--- src/rtl/sr_lock_arbiter_pkg.sv ---
// Shared types, SR command encoding and round-robin pick helper for the
// hardware mutex (sr_lock_arbiter).
package sr_lock_arbiter_pkg;

    typedef enum logic {
        IDLE   = 1'b0,
        LOCKED = 1'b1
    } state_t;

    // SR flag command {s, r}
    localparam logic [1:0] SR_HOLD = 2'b00;
    localparam logic [1:0] SR_SET  = 2'b10;
    localparam logic [1:0] SR_CLR  = 2'b01;

    // Round-robin pick over up to 16 requesters.
    // Searches upward from ptr with wrap at nreq.
    // Returns {valid, index[3:0]}.
    function automatic logic [4:0] rr_pick(input logic [15:0] req,
                                           input logic [3:0]  ptr,
                                           input logic [4:0]  nreq);
        logic [4:0] res;
        logic [4:0] sum;
        logic [4:0] idx;
        res = 5'd0;
        for (int i = 0; i < 16; i++) begin
            sum = 5'(ptr) + 5'(i);
            if (sum >= nreq) begin
                idx = sum - nreq;
            end else begin
                idx = sum;
            end
            if ((5'(i) < nreq) && !res[4] && req[idx[3:0]]) begin
                res = {1'b1, idx[3:0]};
            end else begin
                res = res;
            end
        end
        return res;
    endfunction

endpackage

--- src/rtl/sr_flag_cell.sv ---
// Single SR ownership flag: posedge flop, synchronous reset to 0,
// complementary output qn is a continuous inverse of q.
module sr_flag_cell
    import sr_lock_arbiter_pkg::*;
(
    input  logic clk,
    input  logic rst,
    input  logic s,
    input  logic r,
    output logic q,
    output logic qn
);

    logic q_r;

    // Flag state: set, clear or hold according to the {s, r} command
    always_ff @(posedge clk) begin
        if (rst) begin
            q_r <= 1'b0;
        end else begin
            case ({s, r})
                SR_SET:  q_r <= 1'b1;
                SR_CLR:  q_r <= 1'b0;
                SR_HOLD: q_r <= q_r;
                default: q_r <= q_r;
            endcase
        end
    end

    assign q  = q_r;
    assign qn = ~q_r;

endmodule

--- src/rtl/sr_lock_arbiter_chk.sv ---
// Invariant checks for the lock arbiter: legal SR commands, one-hot grant,
// flag outputs consistent with the grant vector.
module sr_lock_arbiter_chk #(
    parameter int NREQ = 4
) (
    input logic            clk,
    input logic            rst,
    input logic            s,
    input logic            r,
    input logic [NREQ-1:0] grant,
    input logic            busy,
    input logic            free
);

    a_sr_legal: assert property (@(posedge clk) disable iff (rst) !(s && r))
        else $error("sr_lock_arbiter: S and R asserted together");

    a_grant_onehot: assert property (@(posedge clk) disable iff (rst) $onehot0(grant))
        else $error("sr_lock_arbiter: grant not one-hot");

    a_busy_grant: assert property (@(posedge clk) disable iff (rst) busy == (|grant))
        else $error("sr_lock_arbiter: busy disagrees with grant");

    a_free_busy: assert property (@(posedge clk) disable iff (rst) free == !busy)
        else $error("sr_lock_arbiter: free is not the inverse of busy");

endmodule

--- src/rtl/sr_lock_arbiter.sv ---
// Hardware mutex: round-robin arbitration of NREQ requesters onto one SR
// ownership flag, with optional forced release after HOLD_MAX cycles.
module sr_lock_arbiter
    import sr_lock_arbiter_pkg::*;
#(
    parameter int NREQ     = 4,
    parameter int IDW      = 2,
    parameter int HOLD_MAX = 0,
    parameter int CNTW     = 8
) (
    input  logic            clk,
    input  logic            rst,
    input  logic [NREQ-1:0] req,
    input  logic [NREQ-1:0] rel,
    output logic [NREQ-1:0] grant,
    output logic [IDW-1:0]  owner,
    output logic            busy,
    output logic            free,
    output logic            timeout
);

    localparam int              HOLD_LAST_I = (HOLD_MAX > 0) ? (HOLD_MAX - 1) : 0;
    localparam logic [CNTW-1:0] HOLD_LAST   = CNTW'(HOLD_LAST_I);
    localparam logic [CNTW-1:0] CNT_MAX     = {CNTW{1'b1}};
    localparam logic [CNTW-1:0] CNT_ONE     = {{(CNTW-1){1'b0}}, 1'b1};
    localparam logic [CNTW-1:0] CNT_ZERO    = {CNTW{1'b0}};
    localparam logic [NREQ-1:0] GRANT_LSB   = {{(NREQ-1){1'b0}}, 1'b1};
    localparam logic [NREQ-1:0] GRANT_NONE  = {NREQ{1'b0}};
    localparam logic [IDW-1:0]  IDX_ZERO    = {IDW{1'b0}};
    localparam logic [3:0]      LAST_IDX    = 4'(NREQ - 1);

    state_t          state_r, next_state_s;
    logic [NREQ-1:0] grant_r, next_grant_s;
    logic [IDW-1:0]  owner_r, next_owner_s;
    logic [IDW-1:0]  ptr_r, next_ptr_s;
    logic [CNTW-1:0] cnt_r, next_cnt_s;
    logic            timeout_r, next_timeout_s;
    logic [1:0]      sr_cmd_s;
    logic [4:0]      pick_s;
    logic [3:0]      pick_idx_s;
    logic            sr_s, sr_r_s;

    assign pick_s     = rr_pick(16'(req), 4'(ptr_r), 5'(NREQ));
    assign pick_idx_s = pick_s[3:0];

    // Next-state decision: grant in IDLE, release or timeout in LOCKED
    always_comb begin
        next_state_s   = state_r;
        next_grant_s   = grant_r;
        next_owner_s   = owner_r;
        next_ptr_s     = ptr_r;
        next_cnt_s     = cnt_r;
        next_timeout_s = 1'b0;
        sr_cmd_s       = SR_HOLD;
        case (state_r)
            IDLE: begin
                if (pick_s[4]) begin
                    next_state_s = LOCKED;
                    next_grant_s = GRANT_LSB << pick_idx_s;
                    next_owner_s = IDW'(pick_idx_s);
                    next_cnt_s   = CNT_ZERO;
                    sr_cmd_s     = SR_SET;
                    if (pick_idx_s == LAST_IDX) begin
                        next_ptr_s = IDX_ZERO;
                    end else begin
                        next_ptr_s = IDW'(pick_idx_s + 4'd1);
                    end
                end else begin
                    next_state_s = IDLE;
                end
            end
            LOCKED: begin
                if (rel[owner_r]) begin
                    // An owner release wins over a coincident timeout
                    next_state_s = IDLE;
                    next_grant_s = GRANT_NONE;
                    sr_cmd_s     = SR_CLR;
                end else if ((HOLD_MAX > 0) && (cnt_r == HOLD_LAST)) begin
                    // Forced release; rr pointer already points past the owner
                    next_state_s   = IDLE;
                    next_grant_s   = GRANT_NONE;
                    next_timeout_s = 1'b1;
                    sr_cmd_s       = SR_CLR;
                end else if (cnt_r != CNT_MAX) begin
                    next_cnt_s = cnt_r + CNT_ONE;
                end else begin
                    next_cnt_s = cnt_r;
                end
            end
            default: begin
                next_state_s = IDLE;
                next_grant_s = GRANT_NONE;
                sr_cmd_s     = SR_CLR;
            end
        endcase
    end

    // State and registered outputs
    always_ff @(posedge clk) begin
        if (rst) begin
            state_r   <= IDLE;
            grant_r   <= GRANT_NONE;
            owner_r   <= IDX_ZERO;
            ptr_r     <= IDX_ZERO;
            cnt_r     <= CNT_ZERO;
            timeout_r <= 1'b0;
        end else begin
            state_r   <= next_state_s;
            grant_r   <= next_grant_s;
            owner_r   <= next_owner_s;
            ptr_r     <= next_ptr_s;
            cnt_r     <= next_cnt_s;
            timeout_r <= next_timeout_s;
        end
    end

    assign sr_s   = sr_cmd_s[1];
    assign sr_r_s = sr_cmd_s[0];

    sr_flag_cell u_flag (
        .clk (clk),
        .rst (rst),
        .s   (sr_s),
        .r   (sr_r_s),
        .q   (busy),
        .qn  (free)
    );

    sr_lock_arbiter_chk #(.NREQ(NREQ)) u_chk (
        .clk   (clk),
        .rst   (rst),
        .s     (sr_s),
        .r     (sr_r_s),
        .grant (grant_r),
        .busy  (busy),
        .free  (free)
    );

    assign grant   = grant_r;
    assign owner   = owner_r;
    assign timeout = timeout_r;

endmodule

--- config.mk ---
export PLATFORM = ihp-sg13g2
export DESIGN_NAME = sr_lock_arbiter
export DESIGN_NICKNAME = d
export VERILOG_FILES = /design/src/rtl/sr_lock_arbiter_pkg.sv /design/src/rtl/sr_flag_cell.sv /design/src/rtl/sr_lock_arbiter_chk.sv /design/src/rtl/sr_lock_arbiter.sv
export SDC_FILE = /design/constraint.sdc
export NUM_CORES = 1
export LEC_CHECK = 0
export ABC_CLOCK_PERIOD_IN_PS = 1300
export BUFFER_PORTS_ARGS = -buffer_cell sg13g2_buf_2
export CAP_MARGIN = 20
export CELL_PAD_IN_SITES_DETAIL_PLACEMENT = 0
export CELL_PAD_IN_SITES_GLOBAL_PLACEMENT = 2
export CORE_AREA = 35 35 98 101
export CTS_BUF_LIST = sg13g2_buf_8 sg13g2_buf_16
export DETAILED_ROUTE_END_ITERATION = 10
export DIE_AREA = 0 0 133 136
export MAX_ROUTING_LAYER = Metal4
export PLACE_DENSITY_LB_ADDON = 0.1
export SYNTH_ARGS = -nofsm -noshare
export SYNTH_HDL_FRONTEND = slang
export SYNTH_HIERARCHICAL = 1
export SYNTH_SLANG_ARGS = --single-unit
--- constraint.sdc ---
create_clock -name clk -period 1.3 [get_ports clk]
set_input_delay 0.26 -clock clk [delete_from_list [all_inputs] [get_ports clk]]
set_output_delay 0.26 -clock clk [all_outputs]
set_load 0.02 [all_outputs]
Word-level counts from Yosys, hierarchy flattened. Cells that the tools add are included.

Bits in read-only memories: 0. Bits in writable memories: 0. Logic and storage cells: 68. Output and inout bits: 9. Register bits after elaboration: 10. Latch bits: 0. Memories: 0. Bits of input ports: 10.

Reduce and logical (&&, ||, !) cells: 9. Order comparisons: 9. Multiply operators: 0. Bitwise gates (word level): 2. Add/sub/neg operators: 8. Equality and inequality tests: 5. Shift operators: 1. Divide/modulo/power cells: 0. Muxes and demuxes: 29.

Operators by type and width (number): $mux 4 (6); $lt 4x5->1 const B (4); $mux 5 (4); $bmux 1 s4 (4); $sub 3x3->4 const B (3); $ge 3x3->1 const B (3); $mux 1 (8); $pmux 4 s2 (1); $add 2x2->3 const B (2); $eq 4x2->1 const B (1); $mux 2 (2); $pmux 1 s2 (2); $pmux 2 s2 (1); $reduce_and 2->1 (2); $shl 1x4->4 const A (1); $sub 2x3->4 const B (1); $add 2x1->3 const B (1); $ge 2x3->1 const B (1); $logic_and 1x1->1 (3); $logic_not 1->1 (3); $lt 2x3->1 const B (1); $add 2x1->2 const B (1); $bmux 1 s2 (1); $eq 2x1->1 const B (1); 5 further kinds (6).

Longest topological paths before layout.
Depth in word-level cells: 18. Gate-level depth with buffers: 6. Mapped depth without buffers: 6.

Cells and area by module. Netlist, hierarchy kept.

By module, submodules not included: sr_lock_arbiter (cells each 56, seq. area each 440.9 um2, times used 1, area an instance 896.3 um2); sr_flag_cell (cells each 7, seq. area each 49.0 um2, times used 1, area an instance 98.0 um2).

Least setup slack after synthesis. No wires, ideal clock.

Kind: input-to-reg. Start: input req[3]. End: register grant_r[2], in the netlist grant[2]. Arrival time: 0.886 ns. Stages: 6. Required time: 1.170 ns. Setup time: 0.130 ns. Slack: 0.284 ns. Cells stage by stage: nor4_1 -> or2_2 -> inv_2 -> nor2_1 -> nand3_1 -> o21ai_1.

Cells in the longest elaborated chain, start to end: 15. Elaborated cells between the ends (all ways): 23.

Ends and longest elaborated chain: start, declared (line sr_lock_arbiter.sv:13) `input logic [NREQ-1:0] req,`; $bmux 1 s4 (line sr_lock_arbiter_pkg.sv:32) `if ((5'(i) < nreq) && !res[4] && req[idx[3:0]]) begin`; $mux 1 (not written as such) (line sr_lock_arbiter_pkg.sv:32); $mux 5 (line sr_lock_arbiter_pkg.sv:32); $logic_not 1->1 (line sr_lock_arbiter_pkg.sv:32); $logic_and 1x1->1 (line sr_lock_arbiter_pkg.sv:32); $mux 5 (line sr_lock_arbiter_pkg.sv:32); $logic_not 1->1 (line sr_lock_arbiter_pkg.sv:32); $logic_and 1x1->1 (line sr_lock_arbiter_pkg.sv:32); $mux 5 (line sr_lock_arbiter_pkg.sv:32); $logic_not 1->1 (line sr_lock_arbiter_pkg.sv:32); $logic_and 1x1->1 (line sr_lock_arbiter_pkg.sv:32); $mux 5 * (line sr_lock_arbiter_pkg.sv:32); $shl 1x4->4 (line sr_lock_arbiter.sv:59) `next_grant_s = GRANT_LSB << pick_idx_s;`; $mux 4 (line sr_lock_arbiter.sv:57) `if (pick_s[4]) begin`; $pmux 4 s2 (line sr_lock_arbiter.sv:55) `case (state_r)`; end signal, assigned (line sr_lock_arbiter.sv:109) `grant_r <= next_grant_s;`; end, declared (line sr_lock_arbiter.sv:33) `logic [NREQ-1:0] grant_r, next_grant_s;`.

Every way passes the cells marked *; elsewhere a longest branch is shown, timed or not. The select of a mux whose other input is x is not followed. A chain may end at the register's enable or synchronous reset.

Worst setup path in the final report.
Start: register owner_r[0], in the netlist owner[0]. End: register grant_r[1], in the netlist grant[1].

Cells in the longest elaborated chain, start to end: 4.

Ends and longest elaborated chain: start, declared (line sr_lock_arbiter.sv:34) `logic [IDW-1:0] owner_r, next_owner_s;`; start signal, assigned (line sr_lock_arbiter.sv:110) `owner_r <= next_owner_s;`; $bmux 1 s2 (line sr_lock_arbiter.sv:73) `if (rel[owner_r]) begin`; $mux 1 (not written as such) (line sr_lock_arbiter.sv:73); $ne 2x1->1 (no source line); $reduce_and 2->1 (no source line).

No other way between the ends. The select of a mux whose other input is x is not followed.

==> reports/qor.txt <==
first-pass GRT wire length: 3450 um
CTS root buffer: buf_8
Antenna Cells: 0
Placed Area: 1210 um^2
most frequent cells in the layout: 17 x buf_2, 10 x dfrbpq_1, 10 x tiehi
f_max: 941 MHz
commonest non-fill, non-tap cell in the layout: buf_2
CP endpoint kind: register
Vias: 502
CP Cell Sequence: mux4_1 > and2_1 > nor2_1 > nand3_1 > o21ai_1
Buf/Inv on CP: 0
H-tree lvl count: 1
max_cap viols: 0
Metal2 usage in global routing: 4.21%
final slew viol count: 0
hold buffers post-CTS: 0
Worst path max stage delay: 0.24 ns
Mapped Cells: 63
Seq/Total Area, Yosys: 49.3%
CTS tree: done
max-fanout violation count: 0
final WL: 2350 um
number of global-route vias before repair: 535
WS Path Type: register to register
core area: 3800 um^2
Filler Cell Count: 263
CP required: 1.29 ns
drt drc: 0
top cell family by delay on the critical path: simple AND/OR/NAND/NOR gates
maximum vdd ir drop: 5.28 mV
Post-Synthesis Mean Instance Area: 15.8 um^2
Final Skew: 0.00215 ns
unrepaired setup endpoints after global routing: no
n_taps: 0
Leak: 161 nW
Final Hold Viols: 0
top cell type's share of synthesized area: 49.3%
fin area: 1280 um^2
Tmin final: 1.06 ns
Chip Width: 133 um
initial antenna violation count: 0
final setup vio count: 0
Mapped Area: 994 um^2
Num CTS Buffers: 3
Clock Tree Buf Depth: 2
die area: 18,100 um^2
DRT antenna net count: 0
Final nets: 104
total setup buffers inserted after CTS: 0
Tot GR Track Use: 2.55%
GRT overflow: 0
Metal3 global-route usage: 3.22%
share of layout cells above drive strength 1: 25.0%
layout overhead on the synthesized area: 29.2%
Synth cell types: 24
largest area contributor in the netlist: dfrbpq_1
Iter 0 DRT Violations: 24
largest net degree at the start of global routing: 9
register bit total from synthesis: 10
Worst Tran Pin Value: 0.224 ns
ys flop type: dfrbpq_1
site row count: 16
part of the cycle the worst path needs: 81.7%
Hold WS: 0.283 ns
YS warnings: 4
drt pass-1 iters: 2
Worst EP arrival: 1.06 ns
Metal4 usage: 0%
post-DR vias/cell: 5.46
GPL Wtd Cong: 0.601
post_cts resized: 0
final setup TNS: 0 ns
Starting Density: 26.1%
Synth area leaders: dfrbpq_1 49%, a21oi_1 6.4%, o21ai_1 5.5%
Worst Hold Class: register to register
Worst path slowest cell: mux4_1
hpwl dp: 1910 um
PwrDens: 669 nW/um^2
Die Y: 136 um
worst relative slew slack: 91.1%
WL/cell: 25.5 um
Clock transition at path regs: 0.03 ns
CP max FO: 4
crit start category: register
Port Buffer Count: 17
CTS Sinks: 10
io pins: 19
outcome: completed
busiest grt layer: Metal2
Worst-Skew Late Latency: 0.13 ns
[cell usage after synthesis (all sizes together), types with 2 or more instances]
| master | instances |
|---|---|
| nand3 | 4 |
| nor2 | 2 |
| dfrbpq | 10 |
| a21oi | 7 |
| o21ai | 6 |
| nand2 | 7 |
| nor2b | 3 |
| nor4 | 2 |
| inv | 7 |
| a221oi | 2 |
| tiehi | 2 |
[final cells by class]
type | count | area [um^2] | area share, %
clock buffer | 3 | 70.8 | 5.51
sequential | 10 | 490 | 38.1
inverter | 7 | 45.4 | 3.53
timing repair buffer | 19 | 169 | 13.1
multi-input combinational | 42 | 430 | 33.5
tie | 11 | 79.8 | 6.21
[flip-flops by register name, indices dropped and copies added (netlist names)]
| name | cells |
|---|---|
| u_flag/q | 1 |
| state_r | 1 |
| grant | 4 |
| owner | 2 |
| ptr_r | 2 |
[power by group]
part           switching, mW  internal, mW  total (mW)
Combinational         0.0788        0.0580       0.137
Sequential            0.0151         0.458       0.473
Clock                 0.0799         0.170       0.250
Total                  0.174         0.686       0.860
[worst min-delay path: stages, from the launching register on]
cell and delay, ns:
dfrbpq_1 0.17, nand3_1 0.04, nand2_1 0.04
[worst paths after layout]
| path | from | end | slack, ns | cells past startpoint |
|---|---|---|---|---|
| min | grant[3] | grant[3] | 0.28 | 2 |
| max | owner[0] | grant[1] | 0.24 | 5 |
| min reg2reg | grant[3] | grant[3] | 0.28 | 2 |
| max reg2reg | owner[0] | grant[1] | 0.24 | 5 |
[kinds of logic after synthesis]
group / Yosys count / synth area share [%]
DFF: 10 / 49.3
buffers and inverters: 8 / 5.29
AOI/OAI and AO/OA: 16 / 16.1
xor gates and xnor gates: 1 / 1.46
other: 3 / 2.19
muxes: 2 / 5.66
and+or+nand+nor: 23 / 20.1
[stage by stage]
step | total power, mW | utilization [%] | setup WS, ns | instances
global placement | 0.617 | 31.9 | 0.0837 | 89
global route | 0.901 | 33.8 | 0.121 | 92
CTS | 0.875 | 33.8 | 0.207 | 92
finish | 0.860 | 33.8 | 0.237 | 92
floorplan | 0.561 | - | 0.284 | 71
detailed placement | 0.617 | 31.9 | 0.0841 | 89
[routing by layer]
metal | share of wire, % | routed length [um]
Metal5 | 0 | 0
Metal4 | 0 | 0
Metal3 | 49 | 1150
Metal2 | 51 | 1200
No activity file was read; power rests on OpenSTA's default activity.
